<file path="src/rtl/ret_predictor.sv">
// Return-address predictor: drives an external RAS from fetch and tracks unresolved returns until execute resolves them.
// Strobes/prediction/stall are same-cycle combinational; status pulses and counters register one cycle later; fetch stalls on full tracker.
module ret_predictor #(
    parameter int FIFO_DEPTH = 4,
    parameter int RAS_DEPTH  = 8
) (
    input  logic        clk,
    input  logic        rst_n,
    input  logic        fetch_valid,
    input  logic        fetch_is_call,
    input  logic        fetch_is_ret,
    input  logic [15:0] fetch_pc,
    output logic        ras_push,
    output logic [15:0] ras_new_data,
    output logic        ras_pop,
    input  logic [15:0] ras_top,
    output logic        pred_valid,
    output logic [15:0] pred_target,
    output logic        stall_fetch,
    input  logic        resolve_valid,
    input  logic [15:0] resolve_target,
    input  logic        flush,
    output logic        mispredict,
    output logic        resolve_err,
    output logic        overflow,
    output logic [3:0]  depth,
    output logic [7:0]  mispredict_cnt
);

    localparam int CW = $clog2(FIFO_DEPTH + 1);
    localparam int PW = (FIFO_DEPTH > 1) ? $clog2(FIFO_DEPTH) : 1;
    localparam logic [CW-1:0] FIFO_FULL = CW'(FIFO_DEPTH);
    localparam logic [PW-1:0] PTR_LAST  = PW'(FIFO_DEPTH - 1);
    localparam logic [3:0]    RAS_FULL  = 4'(RAS_DEPTH);

    typedef struct packed {
        logic        predicted;
        logic [15:0] target;
    } ret_entry_t;

    ret_entry_t    mem [FIFO_DEPTH];
    logic [PW-1:0] wr_ptr;
    logic [PW-1:0] rd_ptr;
    logic [CW-1:0] count;

    logic acc_call;
    logic acc_ret;
    logic deq;
    logic head_miss;

    function automatic logic [PW-1:0] ptr_inc(input logic [PW-1:0] p);
        return (p == PTR_LAST) ? '0 : p + PW'(1);
    endfunction

    // A ret with call also set is a ret only, so push and pop are mutually exclusive.
    always_comb begin
        stall_fetch  = (count == FIFO_FULL);
        acc_ret      = fetch_valid & fetch_is_ret & ~stall_fetch & ~flush;
        acc_call     = fetch_valid & fetch_is_call & ~fetch_is_ret;
        ras_push     = acc_call && (depth < RAS_FULL);
        ras_new_data = fetch_pc + 16'd1;
        ras_pop      = acc_ret && (depth != 4'd0);
        pred_valid   = ras_pop;
        pred_target  = ras_pop ? ras_top : 16'd0;
        deq          = resolve_valid && (count != '0) && !flush;
        head_miss    = !mem[rd_ptr].predicted || (mem[rd_ptr].target != resolve_target);
    end

    always_ff @(posedge clk) begin
        if (acc_ret)
            mem[wr_ptr] <= '{predicted: ras_pop, target: pred_target};
    end

    always_ff @(posedge clk or negedge rst_n) begin
        if (!rst_n) begin
            wr_ptr      <= '0;
            rd_ptr      <= '0;
            count       <= '0;
            mispredict  <= 1'b0;
            resolve_err <= 1'b0;
        end else if (flush) begin
            // Flush wins over any same-cycle resolve or enqueue.
            wr_ptr      <= '0;
            rd_ptr      <= '0;
            count       <= '0;
            mispredict  <= 1'b0;
            resolve_err <= 1'b0;
        end else begin
            if (acc_ret)
                wr_ptr <= ptr_inc(wr_ptr);
            if (deq)
                rd_ptr <= ptr_inc(rd_ptr);
            case ({acc_ret, deq})
                2'b10:   count <= count + CW'(1);
                2'b01:   count <= count - CW'(1);
                default: count <= count;
            endcase
            mispredict  <= deq && head_miss;
            resolve_err <= resolve_valid && (count == '0);
        end
    end

    always_ff @(posedge clk or negedge rst_n) begin
        if (!rst_n) begin
            depth          <= 4'd0;
            overflow       <= 1'b0;
            mispredict_cnt <= 8'd0;
        end else begin
            if (ras_push)
                depth <= depth + 4'd1;
            else if (ras_pop)
                depth <= depth - 4'd1;
            if (acc_call && (depth == RAS_FULL))
                overflow <= 1'b1;
            if (deq && head_miss && (mispredict_cnt != 8'hFF))
                mispredict_cnt <= mispredict_cnt + 8'd1;
        end
    end

endmodule

</file>
<file path="config.mk">
export PLATFORM = ihp-sg13g2
export DESIGN_NAME = ret_predictor
export DESIGN_NICKNAME = d
export VERILOG_FILES = /design/src/rtl/ret_predictor.sv
export SDC_FILE = /design/constraint.sdc
export NUM_CORES = 1
export LEC_CHECK = 0
export BUFFER_PORTS_ARGS = -buffer_cell sg13g2_buf_2
export CAP_MARGIN = 20
export CORE_MARGIN = 30
export CORE_UTILIZATION = 53
export DETAILED_ROUTE_END_ITERATION = 8
export GPL_TIMING_DRIVEN = 0
export PLACE_DENSITY = 0.79
export SYNTH_ARGS = -nofsm -noshare
export SYNTH_HDL_FRONTEND = slang
export SYNTH_SLANG_ARGS = --single-unit
</file>
<file path="constraint.sdc">
create_clock -name clk -period 2.2 [get_ports clk]
set_clock_uncertainty 0.1 [all_clocks]
set_input_delay 0.44 -clock clk [delete_from_list [all_inputs] [get_ports clk]]
set_output_delay 0.44 -clock clk [all_outputs]
set_load 0.02 [all_outputs]
</file>
==> results of run 1 <==
[report_power, final]
part,switching [mW],internal [mW]
Sequential,0.0735,2.40
Clock,0.420,0.557
Combinational,0.312,0.260
[worst max-delay path: cells and delay by family]
family / cells / cell delay, ps
XOR/XNOR: 1 / 100
AND/OR/NAND/NOR: 6 / 850
buffers and inverters: 2 / 170
[per-layer routing]
metal | up-vias | share of wire (%)
Metal1 | 2119 | -
Metal2 | 1887 | 54
Metal3 | 144 | 40
Metal4 | 4 | 5.7
Metal5 | - | 0.025
[synth_stat cells, types with 7 or more instances]
| cell type | count |
|---|---|
| xnor2_1 | 29 |
| nand2_2 | 14 |
| nand2b_1 | 8 |
| buf_2 | 10 |
| nand2_1 | 86 |
| mux4_1 | 7 |
| nand3_1 | 8 |
| o21ai_1 | 71 |
| mux2_1 | 24 |
| dfrbpq_1 | 90 |
| nor2_1 | 18 |
| xor2_1 | 14 |
| buf_1 | 8 |
| inv_1 | 31 |
| nor3_1 | 8 |
[stage by stage]
step                      cell area (µm²)  hold slack, ps
final                               11000             159
after global routing                11000             133
after CTS                           10800             146
after detailed placement            10300             176
after global placement              10100             171
after floorplan                      9190             162
[layout by cell type (no fill, tap or decap), drive strengths merged, types with 5 or more instances in the layout]
cell | Yosys | routed
and2 | 6 | 6
a21oi | 7 | 7
buf | 30 | 191
dfrbpq | 90 | 90
nand3 | 8 | 8
xor2 | 14 | 14
tiehi | 1 | 68
nand2 | 100 | 100
nand4 | 6 | 6
nor3 | 9 | 9
mux4 | 7 | 7
o21ai | 71 | 71
a22oi | 5 | 5
nand2b | 8 | 8
nor2 | 19 | 19
inv | 31 | 37
xnor2 | 29 | 29
mux2 | 24 | 24
[what timing repair did]
item,4_1_cts,5_1_grt
setup buffers,13,6
pin swaps,11,4
resized for setup,9,17
endpoints found under the hold margin,0,0
endpoints found under the setup margin,12,18
[kinds of logic after synthesis]
group                     Yosys count
xor gates and xnor gates           43
and+or+nand+nor                   179
other                               1
AOI/OAI and AO/OA                  88
DFF                                90
muxes                              31
buffers and inverters              61
[worst max-delay path by stage]
stage           startpoint               end  slack, ps  cells past startpoint
6_report       fetch_pc[2]  ras_new_data[15]        100                      9
5_1_grt           count[0]   pred_target[10]         -2                     12
4_1_cts           count[1]    pred_target[1]         -2                     11
3_5_place_dp         flush   pred_target[11]       -270                     11
3_3_place_gp   fetch_pc[2]  ras_new_data[15]         90                      9
2_1_floorplan  fetch_pc[3]  ras_new_data[15]        230                      7
[registers in the layout, indices dropped and copies added, names as in the netlist]
register	count
count	3
depth	4
mem	68
mispredict	1
mispredict_cnt	8
overflow	1
rd_ptr	2
resolve_err	1
wr_ptr	2
[layout make-up]
class	instances	area [µm²]
Buffer	30	445
Clock buffer	17	392
Clock inverter	6	32.7
Fill cell	765	4930
Inverter	31	174
Multi-Input combinational cell	341	3730
Sequential cell	90	4410
Tie cell	68	494
Timing Repair Buffer	144	1320
==> flow_summary.json, run 1 <==
{
  "metal3_usage_pct": 11.3,
  "min_path_cells": 2,
  "clk_latency_ps": 340,
  "detail_route.first_pass.iterations": 4,
  "r2r-start": "rd_ptr[1]",
  "synth_top_area_cell": "dfrbpq_1",
  "synth.lib_cells_used.distinct": 36,
  "critical-path-slowest-cell": "and4_1",
  "worstSetupEndpointType": "primary output",
  "drv_fanout": 1,
  "final_setup_violation_count": 0,
  "grt_antenna_before_repair": 0,
  "grt_pass1_vias": 4130,
  "period_share_pct": 95.4,
  "dr_total_vias": 4154,
  "crit-reg2reg-capture": "mispredict_cnt[5]",
  "yosys-top-cells-area": "dfrbpq_1, o21ai_1, nand2_1",
  "cts-buffers-inserted": 17,
  "place_inst": 685,
  "wl_metal2_mm": 11.0,
  "yosys.area_share.xor_xnor_pct": 7.17,
  "pin_count_of_the_biggest_net_entering_global_routing": 17,
  "fp-row-count": 33,
  "finalWirelength_mm": 20.2,
  "post_synth_inst_count": 493,
  "post_drt_via_cell_ratio": 5.71,
  "design.die.area_um2": 35400,
  "globalRoute.busiestLayer": "Metal2",
  "drt.antenna.violating_nets": 0,
  "finalWorstPathRequiredPeriod_ps": 2100,
  "failed_checks": "fanout limit",
  "drv.max_cap_violation_count": 0,
  "maxSlewHeadroom_pct": 87.2,
  "synth_comb_area_leader": "simple AND/OR/NAND/NOR gates",
  "boundary_pin_count": 106,
  "max_slew_violations": 0,
  "setup_total_negative_slack_ps": 0,
  "die_h_um": 188,
  "layoutNonFillerInstCount": 727,
  "reg2reg_depth": 10,
  "route.detailed.wl_per_inst_um": 27.8,
  "detail_route.drc_violations": 0,
  "area.growth.synth_to_final_pct": 26.4,
  "synth_top_area_share_pct": 50.6,
  "n_antenna_cell": 0,
  "die-width_um": 188,
  "grt_first_pass_wirelength_mm": 30.2,
  "synth-compound-area-share_pct": 9.59,
  "coreArea_um2": 15900,
  "worstPathCellList": "buf_2 > and4_1 > and3_1 > and3_2 > and2_1 > and2_2 > nand3_1 > xnor2_1 > buf_2",
  "min_path_type": "primary input to flip-flop",
  "synthesis.area_per_instance_um2": 17.7,
  "timing.reg2reg.setup_slack_ps": 180,
  "number_of_hold_repair_buffers_added_at_the_cts_stage": 0,
  "synth_simple_gate_area_share_pct": 17.7,
  "cp_common_cell": "buf_2",
  "root_driver": "buf_4",
  "synth.area.mux_share_pct": 8.07,
  "cp_slowest_stage_delay_ps": 190,
  "place_hpwl_mm": 16.0,
  "floorplan.initialDensity_pct": 54.7,
  "n_tap_cell": 0,
  "track_usage_pct": 7.64,
  "htreeDepth": 4,
  "gr-usage-metal4_pct": 0.321,
  "arrival_ps": 1560,
  "cts_tree": "built",
  "cts.clk_slew.worst_paths_ps": 30,
  "postLayoutSetupSlackWorst_ps": 100,
  "synth.ff_latch_count": 90,
  "global_route.overflow_total": 0,
  "utilization_pct": 69.1,
  "timing.hold.worst.start": "flush",
  "worst_slew_pin_slew_ps": 322,
  "worst_vdd_rail_ir_drop_v": 0.0122,
  "num-nets-final": 778,
  "wl_metal4_mm": 1.15,
  "result_of_the_run": "finished, violations left",
  "drive_gt1_share_pct": 23.9,
  "cellLeakagePower_nw": 378,
  "postSynth.topFlopCell": "dfrbpq_1",
  "min_delay_worst_endpoint": "count[2]",
  "dpl_worst_slack_ps": -271,
  "worst_setup_path_start_kind": "primary input",
  "clock-sinks": 90,
  "numPortBuffers": 103,
  "seq_area_frac_synth_pct": 50.6,
  "power-per-cell-area_nw_per_um2": 365,
  "drt_first_iter_violations": 178,
  "timing.final.hold_violations": 0,
  "worstPathMaxFanout": 4,
  "start_to_end_type_of_the_worst_setup_path": "primary input to primary output",
  "synth-warning-count": 1,
  "critical_path_required_ps": 1660,
  "place_congestion": 0.525,
  "synth_area_um2": 8710,
  "metal3_length_mm": 8.07,
  "power_mw": 4.02,
  "cts_buffer_depth": 2,
  "grtUsagemetal2_pct": 20.0,
  "timing.fmax_ghz": 0.476
}
Power figures use the tool's default switching activity.
==> run 2, diff against run 1 <==
Clock period 2.2 ns to 2.4 ns, I/O delays scaled along.
==> run 2 against run 1 <==
Against the previous run:
- critical path type is now flip-flop to primary output
- largest cell class unchanged
- global-route usage is essentially flat
- the flow still finishes with violations (fanout limit)
- sequential share of layout area rose by 0.53 points
- sequential power down 8.5%
==> flow_summary.json, run 2 (synthesized netlist as in run 1, its figures left out) <==
{
  "result_of_the_run": "finished, violations left",
  "failed_checks": "fanout limit",
  "fp-row-count": 33,
  "grt_first_pass_wirelength_mm": 30.1,
  "route.detailed.wl_per_inst_um": 27.7,
  "filler_cell_count": 776,
  "numPortBuffers": 103,
  "start_to_end_type_of_the_worst_setup_path": "flip-flop to primary output",
  "drv_fanout": 1,
  "timing.final.hold_violations": 0,
  "final_setup_violation_count": 0,
  "n_tap_cell": 0,
  "min_path_type": "flip-flop to flip-flop",
  "num-nets-final": 773,
  "power_mw": 3.67,
  "cellLeakagePower_nw": 384,
  "detail_route.first_pass.iterations": 4,
  "period_share_pct": 93.4,
  "grt_antenna_before_repair": 0,
  "r2r-start": "rd_ptr[0]",
  "detail_route.drc_violations": 0,
  "cts.clk_slew.worst_paths_ps": 40,
  "track_usage_pct": 7.60,
  "place_hpwl_mm": 16.0,
  "post_drt_via_cell_ratio": 5.74,
  "global_route.overflow_total": 0,
  "place_congestion": 0.525,
  "finalWorstPathRequiredPeriod_ps": 2240,
  "reg2reg_depth": 10,
  "grt_pass1_vias": 4093,
  "timing.hold.worst.start": "mem[0][9]",
  "root_driver": "buf_4",
  "drt_first_iter_violations": 176,
  "hold-worst-slack_ps": 185,
  "worst_vdd_rail_ir_drop_v": 0.0113,
  "crit-reg2reg-capture": "mispredict_cnt[5]",
  "reg.largest.list": "mem (68), mispredict_cnt (8), depth (4)",
  "cts-buffers-inserted": 17,
  "boundary_pin_count": 106,
  "cts_buffer_depth": 2,
  "registers.top_by_ff_count": "mem",
  "area.growth.synth_to_final_pct": 24.7,
  "pin_count_of_the_biggest_net_entering_global_routing": 17,
  "drive_gt1_share_pct": 22.4,
  "worst_slew_pin_slew_ps": 411,
  "rsz0062_at_grt": "false",
  "die_h_um": 188,
  "min_path_cells": 2,
  "critical_path_required_ps": 1820,
  "power-per-cell-area_nw_per_um2": 339,
  "worstPathMaxFanout": 8,
  "cts_tree": "built",
  "finalWirelength_mm": 20.0,
  "max_slew_violations": 0,
  "commonest_cells_after_routing_fill_and_taps_aside": "buf_2, dfrbpq_1, nand2_1",
  "largest_register_ffs": 68,
  "clock-sinks": 90,
  "min_delay_worst_endpoint": "mem[0][9]",
  "worstPathCellList": "nor2_1 > and2_1 > buf_2 > or3_1 > buf_4 > nor2_1 > buf_4 > buf_8 > buf_8 > nand2_2 > inv_1 > buf_2",
  "critical-path-slowest-cell": "dfrbpq_1",
  "worstSetupEndpointType": "primary output",
  "maxSlewHeadroom_pct": 83.6,
  "timing.reg2reg.setup_slack_ps": 280,
  "htreeDepth": 4,
  "cp_slowest_stage_delay_ps": 210,
  "final_common_cell": "buf_2",
  "coreArea_um2": 15900,
  "drt.antenna.violating_nets": 0,
  "dr_total_vias": 4144,
  "arrival_ps": 1660,
  "floorplan.initialDensity_pct": 54.7,
  "design.die.area_um2": 35400,
  "drv.max_cap_violation_count": 0,
  "timing.fmax_ghz": 0.446,
  "clk_latency_ps": 340,
  "n_antenna_cell": 0,
  "worst_setup_path_start_kind": "flip-flop",
  "die-width_um": 188
}
run 2: what timing repair did:
action	in CTS	in global routing
setup buffers	3	11
hold buffers	0	0
setup endpoints to repair	12	11
pin swaps	3	8
gates resized for setup	5	3
run 2: routing by layer:
layer / wire length (µm) / GRT usage (%) / vias up
Metal1: - / - / 2113
Metal2: 11200 / 19.8 / 1911
Metal3: 8100 / 11.3 / 120
Metal4: 753 / 0.321 / 0
Metal5: 0 / 0 / -
run 2: power breakdown:
part           internal (mW)  switching (mW)  total [mW]
clock network          0.511           0.388       0.899
logic                  0.232           0.281       0.514
registers               2.20          0.0661        2.26
run 2: stage by stage:
stage               worst slack, ps  area [µm²]  utilization [%]  setup TNS, ps  cells
finish                          159       10900             68.1              0    722
global route                   7.45       10900             68.1              0    722
CTS                            1.32       10800             67.5              0    711
detailed placement             -151       10300             64.6          -1330    685
global placement                212       10100             63.6              0    663
floorplan                       353        9190                -              0    560
run 2: how the worst max path moves through the flow:
| stage | startpoint | endpoint | slack (ps) | cells after the start |
|---|---|---|---|---|
| 2_1_floorplan | fetch_pc[3] | ras_new_data[15] | 350 | 7 |
| 3_3_place_gp | fetch_pc[2] | ras_new_data[15] | 210 | 9 |
| 3_5_place_dp | flush | pred_target[11] | -150 | 11 |
| 4_1_cts | count[1] | pred_target[9] | 1 | 12 |
| 5_1_grt | count[0] | pred_target[7] | 7 | 12 |
| 6_report | count[0] | pred_target[7] | 160 | 12 |
run 2: critical path: cells and delay by family (launching register included):
kind                   cells  cell delay [ps]
buffers and inverters      7              640
and+or+nand+nor            5              470
DFF                        1              210
run 2: cell type report:
class	instances	area [µm²]	share of cell area, %
Buffer	30	426	3.93
Clock buffer	17	392	3.61
Clock inverter	6	32.7	0.301
Inverter	31	169	1.55
Multi-Input combinational cell	341	3700	34.1
Sequential cell	90	4410	40.6
Tie cell	68	494	4.55
Timing Repair Buffer	139	1230	11.3
==> run 3, diff against run 2 <==
Settings changed: BUFFER_PORTS_ARGS -buffer_cell sg13g2_buf_2 to -buffer_cell sg13g2_buf_4.
==> run 3 against run 2 <==
Against the previous run:
- the run still ends with fanout limit unresolved
- largest power group unchanged
- critical path type is now primary input to primary output
- clock-buffer cell count is the same
- combinational power increased by 13%
- hold slack worse by 1.8 ps
==> flow_summary.json, run 3 (synthesized netlist as in run 1, its figures left out) <==
{
  "result_of_the_run": "finished, violations left",
  "failed_checks": "fanout limit",
  "cell_area_after_layout_um2": 11400,
  "cts.clk_slew.worst_paths_ps": 30,
  "track_usage_pct": 7.51,
  "clk_latency_ps": 340,
  "p_sw_share_pct": 19.6,
  "worstSetupEndpointType": "primary output",
  "start_to_end_type_of_the_worst_setup_path": "primary input to primary output",
  "finalWorstPathRequiredPeriod_ps": 2280,
  "fp-row-count": 33,
  "n_antenna_cell": 0,
  "utilization_pct": 71.4,
  "placed_cell_area_um2": 10800,
  "largest_register_ffs": 68,
  "die-width_um": 188,
  "worst_slew_pin_slew_ps": 406,
  "drv.max_cap_violation_count": 0,
  "setup_total_negative_slack_ps": 0,
  "dr_total_vias": 4026,
  "area.growth.synth_to_final_pct": 30.7,
  "cellInternalPower_mw": 3.00,
  "commonest_cells_after_routing_fill_and_taps_aside": "buf_4, dfrbpq_1, nand2_1",
  "grt_first_pass_wirelength_mm": 29.9,
  "hold-worst-slack_ps": 183,
  "drt_first_iter_violations": 206,
  "pin_count_of_the_biggest_net_entering_global_routing": 17,
  "design.die.area_um2": 35400,
  "clock-sinks": 90,
  "root_driver": "buf_4",
  "post_drt_via_cell_ratio": 5.61,
  "place_inst": 685,
  "htreeDepth": 4,
  "pwr-share-seq_pct": 60.6,
  "coreArea_um2": 15900,
  "n_tap_cell": 0,
  "registers.top_by_ff_count": "mem",
  "drv_fanout": 1,
  "timing.fmax_ghz": 0.439,
  "min_path_type": "flip-flop to flip-flop",
  "cellLeakagePower_nw": 370,
  "numPortBuffers": 103,
  "max_slew_violations": 0,
  "maxSlewHeadroom_pct": 83.8,
  "final_setup_violation_count": 0,
  "wl_metal4_um": 930,
  "drive_gt1_share_pct": 22.6,
  "critical-path-slowest-cell": "and4_1",
  "global_route.overflow_total": 0,
  "reg.largest.list": "mem (68), mispredict_cnt (8), depth (4)",
  "timing.final.hold_violations": 0,
  "drt.antenna.violating_nets": 0,
  "detail_route.first_pass.iterations": 5,
  "grt_antenna_before_repair": 0,
  "period_share_pct": 94.8,
  "cp_slowest_stage_delay_ps": 190,
  "place_hpwl_mm": 16.0,
  "worst_setup_path_start_kind": "primary input",
  "share_clk_of_total_power_pct": 23.9,
  "power_switching_mw": 0.732,
  "finalWirelength_mm": 19.7,
  "postLayoutSetupSlackWorst_ps": 124,
  "critical_path_required_ps": 1820,
  "number_of_hold_repair_buffers_added_at_the_cts_stage": 0,
  "wl_metal2_mm": 10.9,
  "final_common_cell": "buf_4",
  "worst_vdd_rail_ir_drop_v": 0.00651,
  "cts-buffers-inserted": 17,
  "power_mw": 3.73,
  "grt_pass1_vias": 4118,
  "detail_route.drc_violations": 0,
  "dpl_worst_slack_ps": -162,
  "power-per-cell-area_nw_per_um2": 328,
  "worstPathMaxFanout": 4,
  "boundary_pin_count": 106,
  "cts_buffer_depth": 2,
  "die_h_um": 188,
  "layoutNonFillerInstCount": 718,
  "arrival_ps": 1700,
  "num-nets-final": 769,
  "worstPathCellList": "buf_4 > and4_1 > and3_1 > and3_1 > and2_1 > and2_1 > nand3_1 > xnor2_1 > buf_4",
  "combPwrFrac_pct": 15.5,
  "route.detailed.wl_per_inst_um": 27.5,
  "metal3_length_mm": 7.91,
  "filler_cell_count": 717,
  "cts_tree": "built",
  "floorplan.initialDensity_pct": 54.7,
  "place_congestion": 0.518,
  "rsz0062_at_grt": "false"
}
-- run 3: changes by cell type in the layout (fill, tap and decap cells not counted) --
cell,delta
buf_2,-103
buf_4,+104
buf_8,-1
buf_1,-4
-- run 3: worst max-delay path, delay by kind of cell --
kind | cells | cell delay (ps)
and+or+nand+nor | 6 | 890
xor gates and xnor gates | 1 | 110
buffers and inverters | 2 | 210
-- run 3: timing repair --
action | in CTS | in global routing
setup buffers | 0 | 10
pin swaps | 1 | 9
setup endpoints to repair | 11 | 11
resized for setup | 5 | 2
-- run 3: final timing paths --
path                        startpoint           endpoint  slack (ps)  cells after the start
max                        fetch_pc[2]   ras_new_data[15]         120                      9
min                          mem[3][0]          mem[3][0]         180                      2
max reg2reg                  rd_ptr[0]  mispredict_cnt[5]         290                     10
min reg2reg                  mem[3][0]          mem[3][0]         180                      2
max in group asynchronous        rst_n  mispredict_cnt[7]        1430                      3
min in group asynchronous        rst_n           count[2]         470                      2
-- run 3: layer usage --
metal	vias up	global-route usage, %	share of wire, %
Metal1	2104	-	-
Metal2	1800	19.8	55
Metal3	118	11.0	40
Metal4	4	0.210	4.7
Metal5	-	0	0.14
-- run 3: final cells by class --
| type | instances | area (µm²) | area share (%) |
|---|---|---|---|
| flip-flops and latches | 90 | 4410 | 38.8 |
| multi-input cells | 341 | 3700 | 32.5 |
| repair buffers | 135 | 1750 | 15.4 |
| tie cells | 68 | 494 | 4.34 |
| plain buffers | 30 | 426 | 3.75 |
| clock buffers | 17 | 392 | 3.45 |
| inverters | 31 | 169 | 1.48 |
| clock inverters | 6 | 32.7 | 0.287 |
-- run 3: power by group through the flow --
stage / clock network (mW) / registers, mW / logic (mW)
finish: 0.891 / 2.26 / 0.580
global route: 0.955 / 2.27 / 0.626
CTS: 0.901 / 2.26 / 0.581
detailed placement: 0 / 2.29 / 0.576
global placement: 0 / 2.28 / 0.554
floorplan: 0 / 2.32 / 0.265
